===== src/rtl/char_feeder_pkg.sv =====
// Shared ASCII constants and case-folding helper for the character feeder and scorer.
package char_feeder_pkg;

    localparam logic [7:0] CH_SPACE = 8'h20;
    localparam logic [7:0] CH_A_UP  = 8'h41;
    localparam logic [7:0] CH_Z_UP  = 8'h5A;
    localparam logic [7:0] CASE_OFS = 8'h20;

    function automatic logic [7:0] fold_char(input logic [7:0] c);
        if (c >= CH_A_UP && c <= CH_Z_UP)
            return c + CASE_OFS;
        return c;
    endfunction

endpackage


===== src/rtl/char_fifo.sv =====
// Byte FIFO: storage, wrapping pointers and occupancy count.
module char_fifo #(
    parameter int DEPTH = 8
) (
    input  logic                       clk,
    input  logic                       rst_n,
    input  logic                       push,
    input  logic                       pop,
    input  logic [7:0]                 wdata,
    output logic [7:0]                 rdata,
    output logic [$clog2(DEPTH):0]     level
);
    localparam int AW = $clog2(DEPTH);

    logic [7:0]    mem [DEPTH];
    logic [AW-1:0] wptr;
    logic [AW-1:0] rptr;

    assign rdata = mem[rptr];

    // Contents are deliberately left uncleared by reset; level alone marks validity.
    always_ff @(posedge clk) begin
        if (push)
            mem[wptr] <= wdata;
    end

    always_ff @(posedge clk) begin
        if (!rst_n) begin
            wptr  <= '0;
            rptr  <= '0;
            level <= '0;
        end else begin
            if (push)
                wptr <= wptr + 1'b1;
            if (pop)
                rptr <= rptr + 1'b1;
            case ({push, pop})
                2'b10:   level <= level + 1'b1;
                2'b01:   level <= level - 1'b1;
                default: level <= level;
            endcase
        end
    end

endmodule


===== src/rtl/char_feeder.sv =====
// Buffers producer bytes and emits one registered character per cycle to the scorer.
module char_feeder
    import char_feeder_pkg::*;
#(
    parameter int         DEPTH     = 8,
    parameter logic [7:0] IDLE_CHAR = CH_SPACE,
    parameter bit         FOLD      = 1'b0
) (
    input  logic                       clk,
    input  logic                       rst_n,
    input  logic [7:0]                 in_data,
    input  logic                       in_valid,
    output logic                       in_ready,
    output logic [7:0]                 char,
    output logic                       char_vld,
    output logic [$clog2(DEPTH):0]     level
);
    localparam int AW = $clog2(DEPTH);
    localparam logic [AW:0] LVL_FULL = (AW + 1)'(DEPTH);

    logic       push;
    logic       pop;
    logic [7:0] head;

    assign in_ready = level < LVL_FULL;
    assign push     = in_valid && in_ready;
    assign pop      = level != '0;

    char_fifo #(.DEPTH(DEPTH)) u_fifo (
        .clk   (clk),
        .rst_n (rst_n),
        .push  (push),
        .pop   (pop),
        .wdata (in_data),
        .rdata (head),
        .level (level)
    );

    // Head is only consumed when already buffered, so a push into an empty FIFO never bypasses.
    always_ff @(posedge clk) begin
        if (!rst_n) begin
            char     <= IDLE_CHAR;
            char_vld <= 1'b0;
        end else if (pop) begin
            char     <= FOLD ? fold_char(head) : head;
            char_vld <= 1'b1;
        end else begin
            char     <= IDLE_CHAR;
            char_vld <= 1'b0;
        end
    end

endmodule


===== config.mk =====
export PLATFORM = asap7
export DESIGN_NAME = char_feeder
export DESIGN_NICKNAME = d
export VERILOG_FILES = /design/src/rtl/char_feeder_pkg.sv /design/src/rtl/char_fifo.sv /design/src/rtl/char_feeder.sv
export SDC_FILE = /design/constraint.sdc
export NUM_CORES = 1
export LEC_CHECK = 0
export ABC_AREA = 1
export BUFFER_PORTS_ARGS = -buffer_cell BUFx2_ASAP7_75t_R
export CELL_PAD_IN_SITES_DETAIL_PLACEMENT = 0
export CELL_PAD_IN_SITES_GLOBAL_PLACEMENT = 1
export CORE_MARGIN = 0.75
export CORE_UTILIZATION = 44
export CORNER = BC
export DETAILED_ROUTE_END_ITERATION = 10
export PLACE_DENSITY_LB_ADDON = 0.12
export SYNTH_ARGS = -nofsm -noshare
export SYNTH_HDL_FRONTEND = slang
export SYNTH_HIERARCHICAL = 1
export SYNTH_MINIMUM_KEEP_SIZE = 0
export SYNTH_SLANG_ARGS = --single-unit

===== constraint.sdc =====
# times in ps, capacitances in fF
create_clock -name clk -period 220 [get_ports clk]
set_input_delay 22 -clock clk [delete_from_list [all_inputs] [get_ports clk]]
set_output_delay 22 -clock clk [all_outputs]
set_load 10 [all_outputs]

==> metrics, run 1 <==
Bufs and invs on worst path 4; io pins 25; Data arrival, critical path 237 ps; Clock power frac 14.7%; area share of fa/ha/maj cells after synthesis 0.3410%; status completed; Max VDD drop 11.12 mV; FF/Latch Area 25.09 um^2; Largest delay share family, worst path simple AND/OR/NAND/NOR gates; Initial DRT Pass Iterations 2; crit-path max FO 5; setup TNS 0 ps; utilization after layout 48.87%; Finish-stage setup viols 0; maximum clock path buffer count 2; DRT Wirelength 933 um; fillcell total 659; per-cell routed wire length 1.687 um; M3 wire length 408 um; via count 3468; sequential share of power 39.9%; Max stage delay cell, worst path DFFHQNx1; post_cts resized 0; pre-CTS setup slack 20.56 ps; first-pass GRT wire length 1572 um; synth top area cells DFFHQNx1 (42%), AO21x1 (8.3%), NOR2x1 (8.3%), AOI211x1 (6.7%), OAI21x1 (6.6%); Int Power 1.689 mW; RSZ-0062 raised after global routing no; WHS 6.708 ps; CP peak stage delay 43 ps; clock slew at reported path FFs 19 ps; largest family of logic cells by synthesized area compound AO/OA/AOI/OAI gates; Synth top area share 41.89%; clk sink count 86; Residual DRC 0; crit end category flop; leakage 36.44 nW; Final Hold Vio Count 0; Inserted Diodes 0; post-synthesis async set-or-reset flop share 0%; initial DRC count 46; Synth cell types 27; Comb pwr share 45.4%; Design Area, Final 64.34 um^2; startpoint types flop; M4 Wirelength 41 um; Sw Share 39.95%; CP Cell Sequence INVx3, INVx3, AND2x2, INVx4, NAND2x1, INVx3, FAx1, NOR2x1, OAI21x1, NAND2x1, NOR2x1; vias in the first global route 3290; relative slew slack 72.21%; number of register bits inferred by synthesis 86; synthesized area 59.87 um^2; top achievable clock speed 5094 MHz; Synth Warn # 33; WS Path Type reg2reg; NetSw 1.123 mW; sequential share of the synthesized area 41.89%; hold_buf cts 9; core area 131.7 um^2; routed vias/inst 6.271; Area Growth Syn to Fin 7.478%; input/output buffers 24; die height 13.16 um; Clock Skew 3.048 ps; Worst path most repeated cell INVx3; Initial Util 45.47%; Synth Instances 440; Placer Congestion 0.5224; Synth Flop Type DFFHQNx1; Max-cap violations 0; worst setup margin 23.69 ps; area of the multi-input gates 29.25 um^2; Synth Net Count 452; simple-gate share of the synthesized area 21.36%; syn avg cell area 0.1361 um^2; XOR/XNOR Fraction of Synth Area 0%; share of cells above drive strength 1 22.17%; Design Power 2.812 mW; Num CTS Buffers 9; die area 173.3 um^2; final cell count without fillers 553; Final Max Slew Viols 0; placed instance area 61.72 um^2; die width 13.16 um; GRT Residual Overflow 0; complex-gate fraction of the synthesized area 27.06%; M2 wire length 460 um; Final min period 196.3 ps; postcts setup bufs 0; Worst-Skew Late Latency 48 ps; TritonCTS clock tree done; P per Cell Area 43710 nW/um^2; period utilization 89.23%; area leader, netlist DFFHQNx1; Final #Nets 476; synth cell count leaders DFFHQNx1 (86), AO21x1 (57), NOR2x1 (57); Detail Route Antenna Nets 0; reg2reg setup slack 24 ps; largest net degree at the start of global routing 33; gr usage total 7.133%; most common cell in the netlist DFFHQNx1; DP HPWL 651 um; row cnt 42; H-tree depth 3; Placed Cells 528; worst hold-check path type in2reg; CTS root buf BUFx4; CP required 261 ps; Worst-Margin Slew 88.92 ps
==> cells in the final DEF, fill, tap and decap left out, types with 2 or more instances in the layout <==
cell type | netlist | routed
OAI21x1 | 34 | 34
BUFx3 | 3 | 12
INVx1 | 34 | 29
NAND2x1 | 39 | 38
INVx2 | 2 | 2
BUFx2 | 16 | 34
NOR2x1 | 57 | 57
INVx3 | 2 | 8
NAND2x2 | 2 | 3
AOI211x1 | 23 | 23
BUFx4 | 0 | 9
AND3x1 | 13 | 13
AOI21x1 | 25 | 25
NOR3x1 | 2 | 2
DFFHQNx1 | 86 | 85
NOR2x2 | 4 | 4
AO21x2 | 2 | 2
AND2x2 | 19 | 19
AO21x1 | 57 | 57
AND2x4 | 2 | 2
BUFx4f | 1 | 4
==> state kept, by name (all words and copies together), names as in the netlist, named ones only <==
name	count
u_fifo/mem	64
char	8
u_fifo/level	4
u_fifo/rptr	3
u_fifo/wptr	3
char_vld	1
==> worst register-to-register path, stage by stage (launching register included) <==
cell      delay (ps)
DFFHQNx1          43
INVx3             12
INVx3              7
AND2x2            22
INVx4             10
NAND2x1           15
INVx3             10
FAx1              22
NOR2x1            18
OAI21x1           14
NAND2x1            8
NOR2x1             8
==> final timing paths <==
kind                    startpoint  depth (start not counted)                to
setup reg to reg   u_fifo/level[3]                         11   u_fifo/level[2]
setup / recovery   u_fifo/level[3]                         11   u_fifo/level[2]
hold / removal          in_data[0]                          4  u_fifo/mem[0][0]
hold reg to reg   u_fifo/mem[5][6]                          1  u_fifo/mem[5][6]
==> metal layers <==
layer / share of wire [%] / track usage (%) / vias to the layer above
M1: - / - / 1479
M2: 49 / 17.84 / 1879
M3: 44 / 12.75 / 89
M4: 4.4 / 1.803 / 21
M5: 2.3 / 2.632 / 0
M6: 0 / 0 / 0
M7: 0 / 0 / -
==> area by class of cell <==
type	instances	share of cell area, %
repair buffers	46	5.597
inverters	39	3.082
clock inverters	1	0.1133
clock buffers	15	2.946
multi-input cells	282	45.46
well taps	84	3.807
flip-flops and latches	86	39.00
==> power by group through the flow <==
stage | logic (mW) | registers, mW | clock network, mW
after floorplan | 1.18 | 1.13 | 0
after global placement | 1.28 | 1.15 | 0
after detailed placement | 1.28 | 1.15 | 0
after CTS | 1.29 | 1.12 | 0.419
after global routing | 1.35 | 1.14 | 0.437
final | 1.28 | 1.12 | 0.413
==> logic make-up after synthesis <==
kind of cell               count (synthesis)
adders and majority gates                  1
and+or+nand+nor                          139
buffers and inverters                     72
AOI/OAI and AO/OA                        142
DFF                                       86
(Power assumes the default switching activity.)
==> inputs of run 2 (changes only) <==
clock period = 170 ps   (was 220 ps; I/O delays follow)
==> run 2 against run 1 <==
Largest power group unchanged; the flow now finishes with violations (negative setup slack); largest cell class unchanged; first-iteration DRC count up 13%; worst hold slack worse by 4.0 ps; non-clock buffer count up 26.
==> metrics, run 2 (synthesized netlist as in run 1, its figures left out) <==
status finished with violations; violated checks negative setup slack; maximum clock path buffer count 2 (unchanged); FF/Latch Area 25.09 um^2 (unchanged); gr usage total 8.165% (+1.0 points); share of cells above drive strength 1 30.10% (+7.9 points); Initial Util 45.47% (unchanged); TritonCTS clock tree done; H-tree depth 3 (unchanged); DRT Wirelength 1111 um (+19%); area of the multi-input gates 30.52 um^2 (+4.3%); die area 173.3 um^2 (unchanged); P per Cell Area 54550 nW/um^2 (+25%); leakage 42.43 nW (+16%); Worst-Skew Late Latency 48 ps (about the same); top achievable clock speed 5600 MHz (+9.9%); RSZ-0062 raised after global routing yes; M2 wire length 504 um (+9.6%); routed vias/inst 6.345 (+1.2%); per-cell routed wire length 1.919 um (+14%); Max-cap violations 0 (unchanged); row cnt 42 (unchanged); commonest non-fill, non-tap cell in the layout DFFHQNx1; worst setup margin -8.574 ps (-32.27 ps); die height 13.16 um (unchanged); clock slew at reported path FFs 19 ps (about the same); Finish-stage setup viols 25 (+25); crit-path max FO 3 (-2); worst hold-check path type in2reg; Worst-Margin Slew 53.39 ps (-35.53 ps); Largest register FFs 64 (unchanged); CTS root buf BUFx4; WS Path Type reg2reg; via count 3674 (+5.9%); core area 131.7 um^2 (unchanged); startpoint types flop; crit end category flop; Inserted Diodes 0 (unchanged); Final Hold Vio Count 0 (unchanged); clk sink count 86 (unchanged); relative slew slack 83.31% (+11 points); Final Max Slew Viols 0 (unchanged); pre-CTS setup slack -20.19 ps (-40.74 ps); Max VDD drop 14.20 mV (+28%); Residual DRC 0 (unchanged); fillcell total 671 (+1.8%); Clock Skew 2.608 ps (-0.4401 ps); setup TNS -101.7 ps (-101.7 ps); Area Growth Syn to Fin 15.39%; M4 Wirelength 56 um (+37%); input/output buffers 24 (unchanged); Initial DRT Pass Iterations 3 (+1); io pins 25 (unchanged); largest net degree at the start of global routing 25 (-24%); CP required 208 ps (-53 ps); Data arrival, critical path 217 ps (-20 ps); period utilization 105.0% (+16 points); Final min period 178.6 ps (-17.73 ps); M3 wire length 527 um (+29%); DP HPWL 686 um (+5.4%); Final #Nets 504 (+5.9%); die width 13.16 um (unchanged); vias in the first global route 3544 (+7.7%); commonest non-fill, non-tap cells in the layout DFFHQNx1 (85), AO21x1 (57), NOR2x1 (57), BUFx2 (34), OAI21x1 (34); first-pass GRT wire length 1756 um (+12%); Largest regs u_fifo/mem: 64 flops, char: 8 flops, u_fifo/level: 4 flops; Num CTS Buffers 9 (unchanged); GRT Residual Overflow 0 (unchanged); Placer Congestion 0.5386 (+3.1%); Detail Route Antenna Nets 0 (unchanged); initial DRC count 52 (+13%); Top reg by flops u_fifo/mem
[run 2: cell types whose count changed in the layout (fill, tap and decap cells not counted), sizes merged]
| cell | previous run | this run |
|---|---|---|
| BUF | 61 | 86 |
| NOR2 | 61 | 62 |
[run 2: worst paths after layout]
check | from | to | slack [ps] | cells past startpoint
max reg2reg | u_fifo/level[3] | u_fifo/rptr[2] | -9 | 10
max | u_fifo/level[3] | u_fifo/rptr[2] | -9 | 10
min reg2reg | u_fifo/mem[5][6] | u_fifo/mem[5][6] | 35 | 1
min | in_data[6] | u_fifo/mem[5][6] | 3 | 4
[run 2: per-stage QoR]
| stage | hold WS [ps] | std cells | total power [mW] | cell area [um^2] | utilization (%) |
|---|---|---|---|---|---|
| 2_1_floorplan | 19.92 | 440 | 2.996 | 60.16 | - |
| 3_3_place_gp | 34.39 | 540 | 3.236 | 63.25 | 48.04 |
| 3_5_place_dp | 34.71 | 540 | 3.248 | 63.25 | 48.04 |
| 4_1_cts | 0.8968 | 575 | 3.755 | 67.67 | 51.40 |
| 5_1_grt | 1.242 | 579 | 3.902 | 69.08 | 52.47 |
| 6_report | 2.686 | 579 | 3.768 | 69.08 | 52.47 |
[run 2: power breakdown]
part	switching [mW]	internal (mW)	leakage, nW
clock network	0.255	0.235	1.32
logic	1.05	0.780	28.6
registers	0.201	1.25	12.5
total	1.50	2.27	42.4
[run 2: timing repair]
item	4_1_cts	5_1_grt
hold buffers	9	0
setup buffers	8	3
pin swaps	17	14
gates resized for setup	24	21
setup endpoints to repair	41	46
endpoints found under the hold margin	77	0
gates cloned	4	1
[run 2: cell type report]
| cell class | count | area share (%) |
|---|---|---|
| clock buffer | 14 | 2.385 |
| inverter | 39 | 2.976 |
| multi-input combinational | 283 | 44.17 |
| sequential | 86 | 36.32 |
| tap | 84 | 3.546 |
| timing repair buffer | 72 | 10.51 |
| timing repair inverter | 1 | 0.08442 |
[run 2: critical path, stage by stage (launching register included)]
cell and delay (ps):
DFFHQNx1 42, INVx3 11, BUFx6f 14, NOR2x2 9, NAND2x2 12, BUFx3 15
BUFx3 14, INVx2 7, NOR2x1 9, AO21x1 14, AND3x1 20
[run 2: layer usage]
metal | up-vias | GRT usage [%] | share of wire (%)
M1 | 1534 | - | -
M6 | 0 | 0 | 0
M7 | - | 0 | 0
M4 | 18 | 1.826 | 5.0
M2 | 1998 | 19.76 | 45
M5 | 0 | 2.776 | 2.0
M3 | 124 | 15.55 | 47
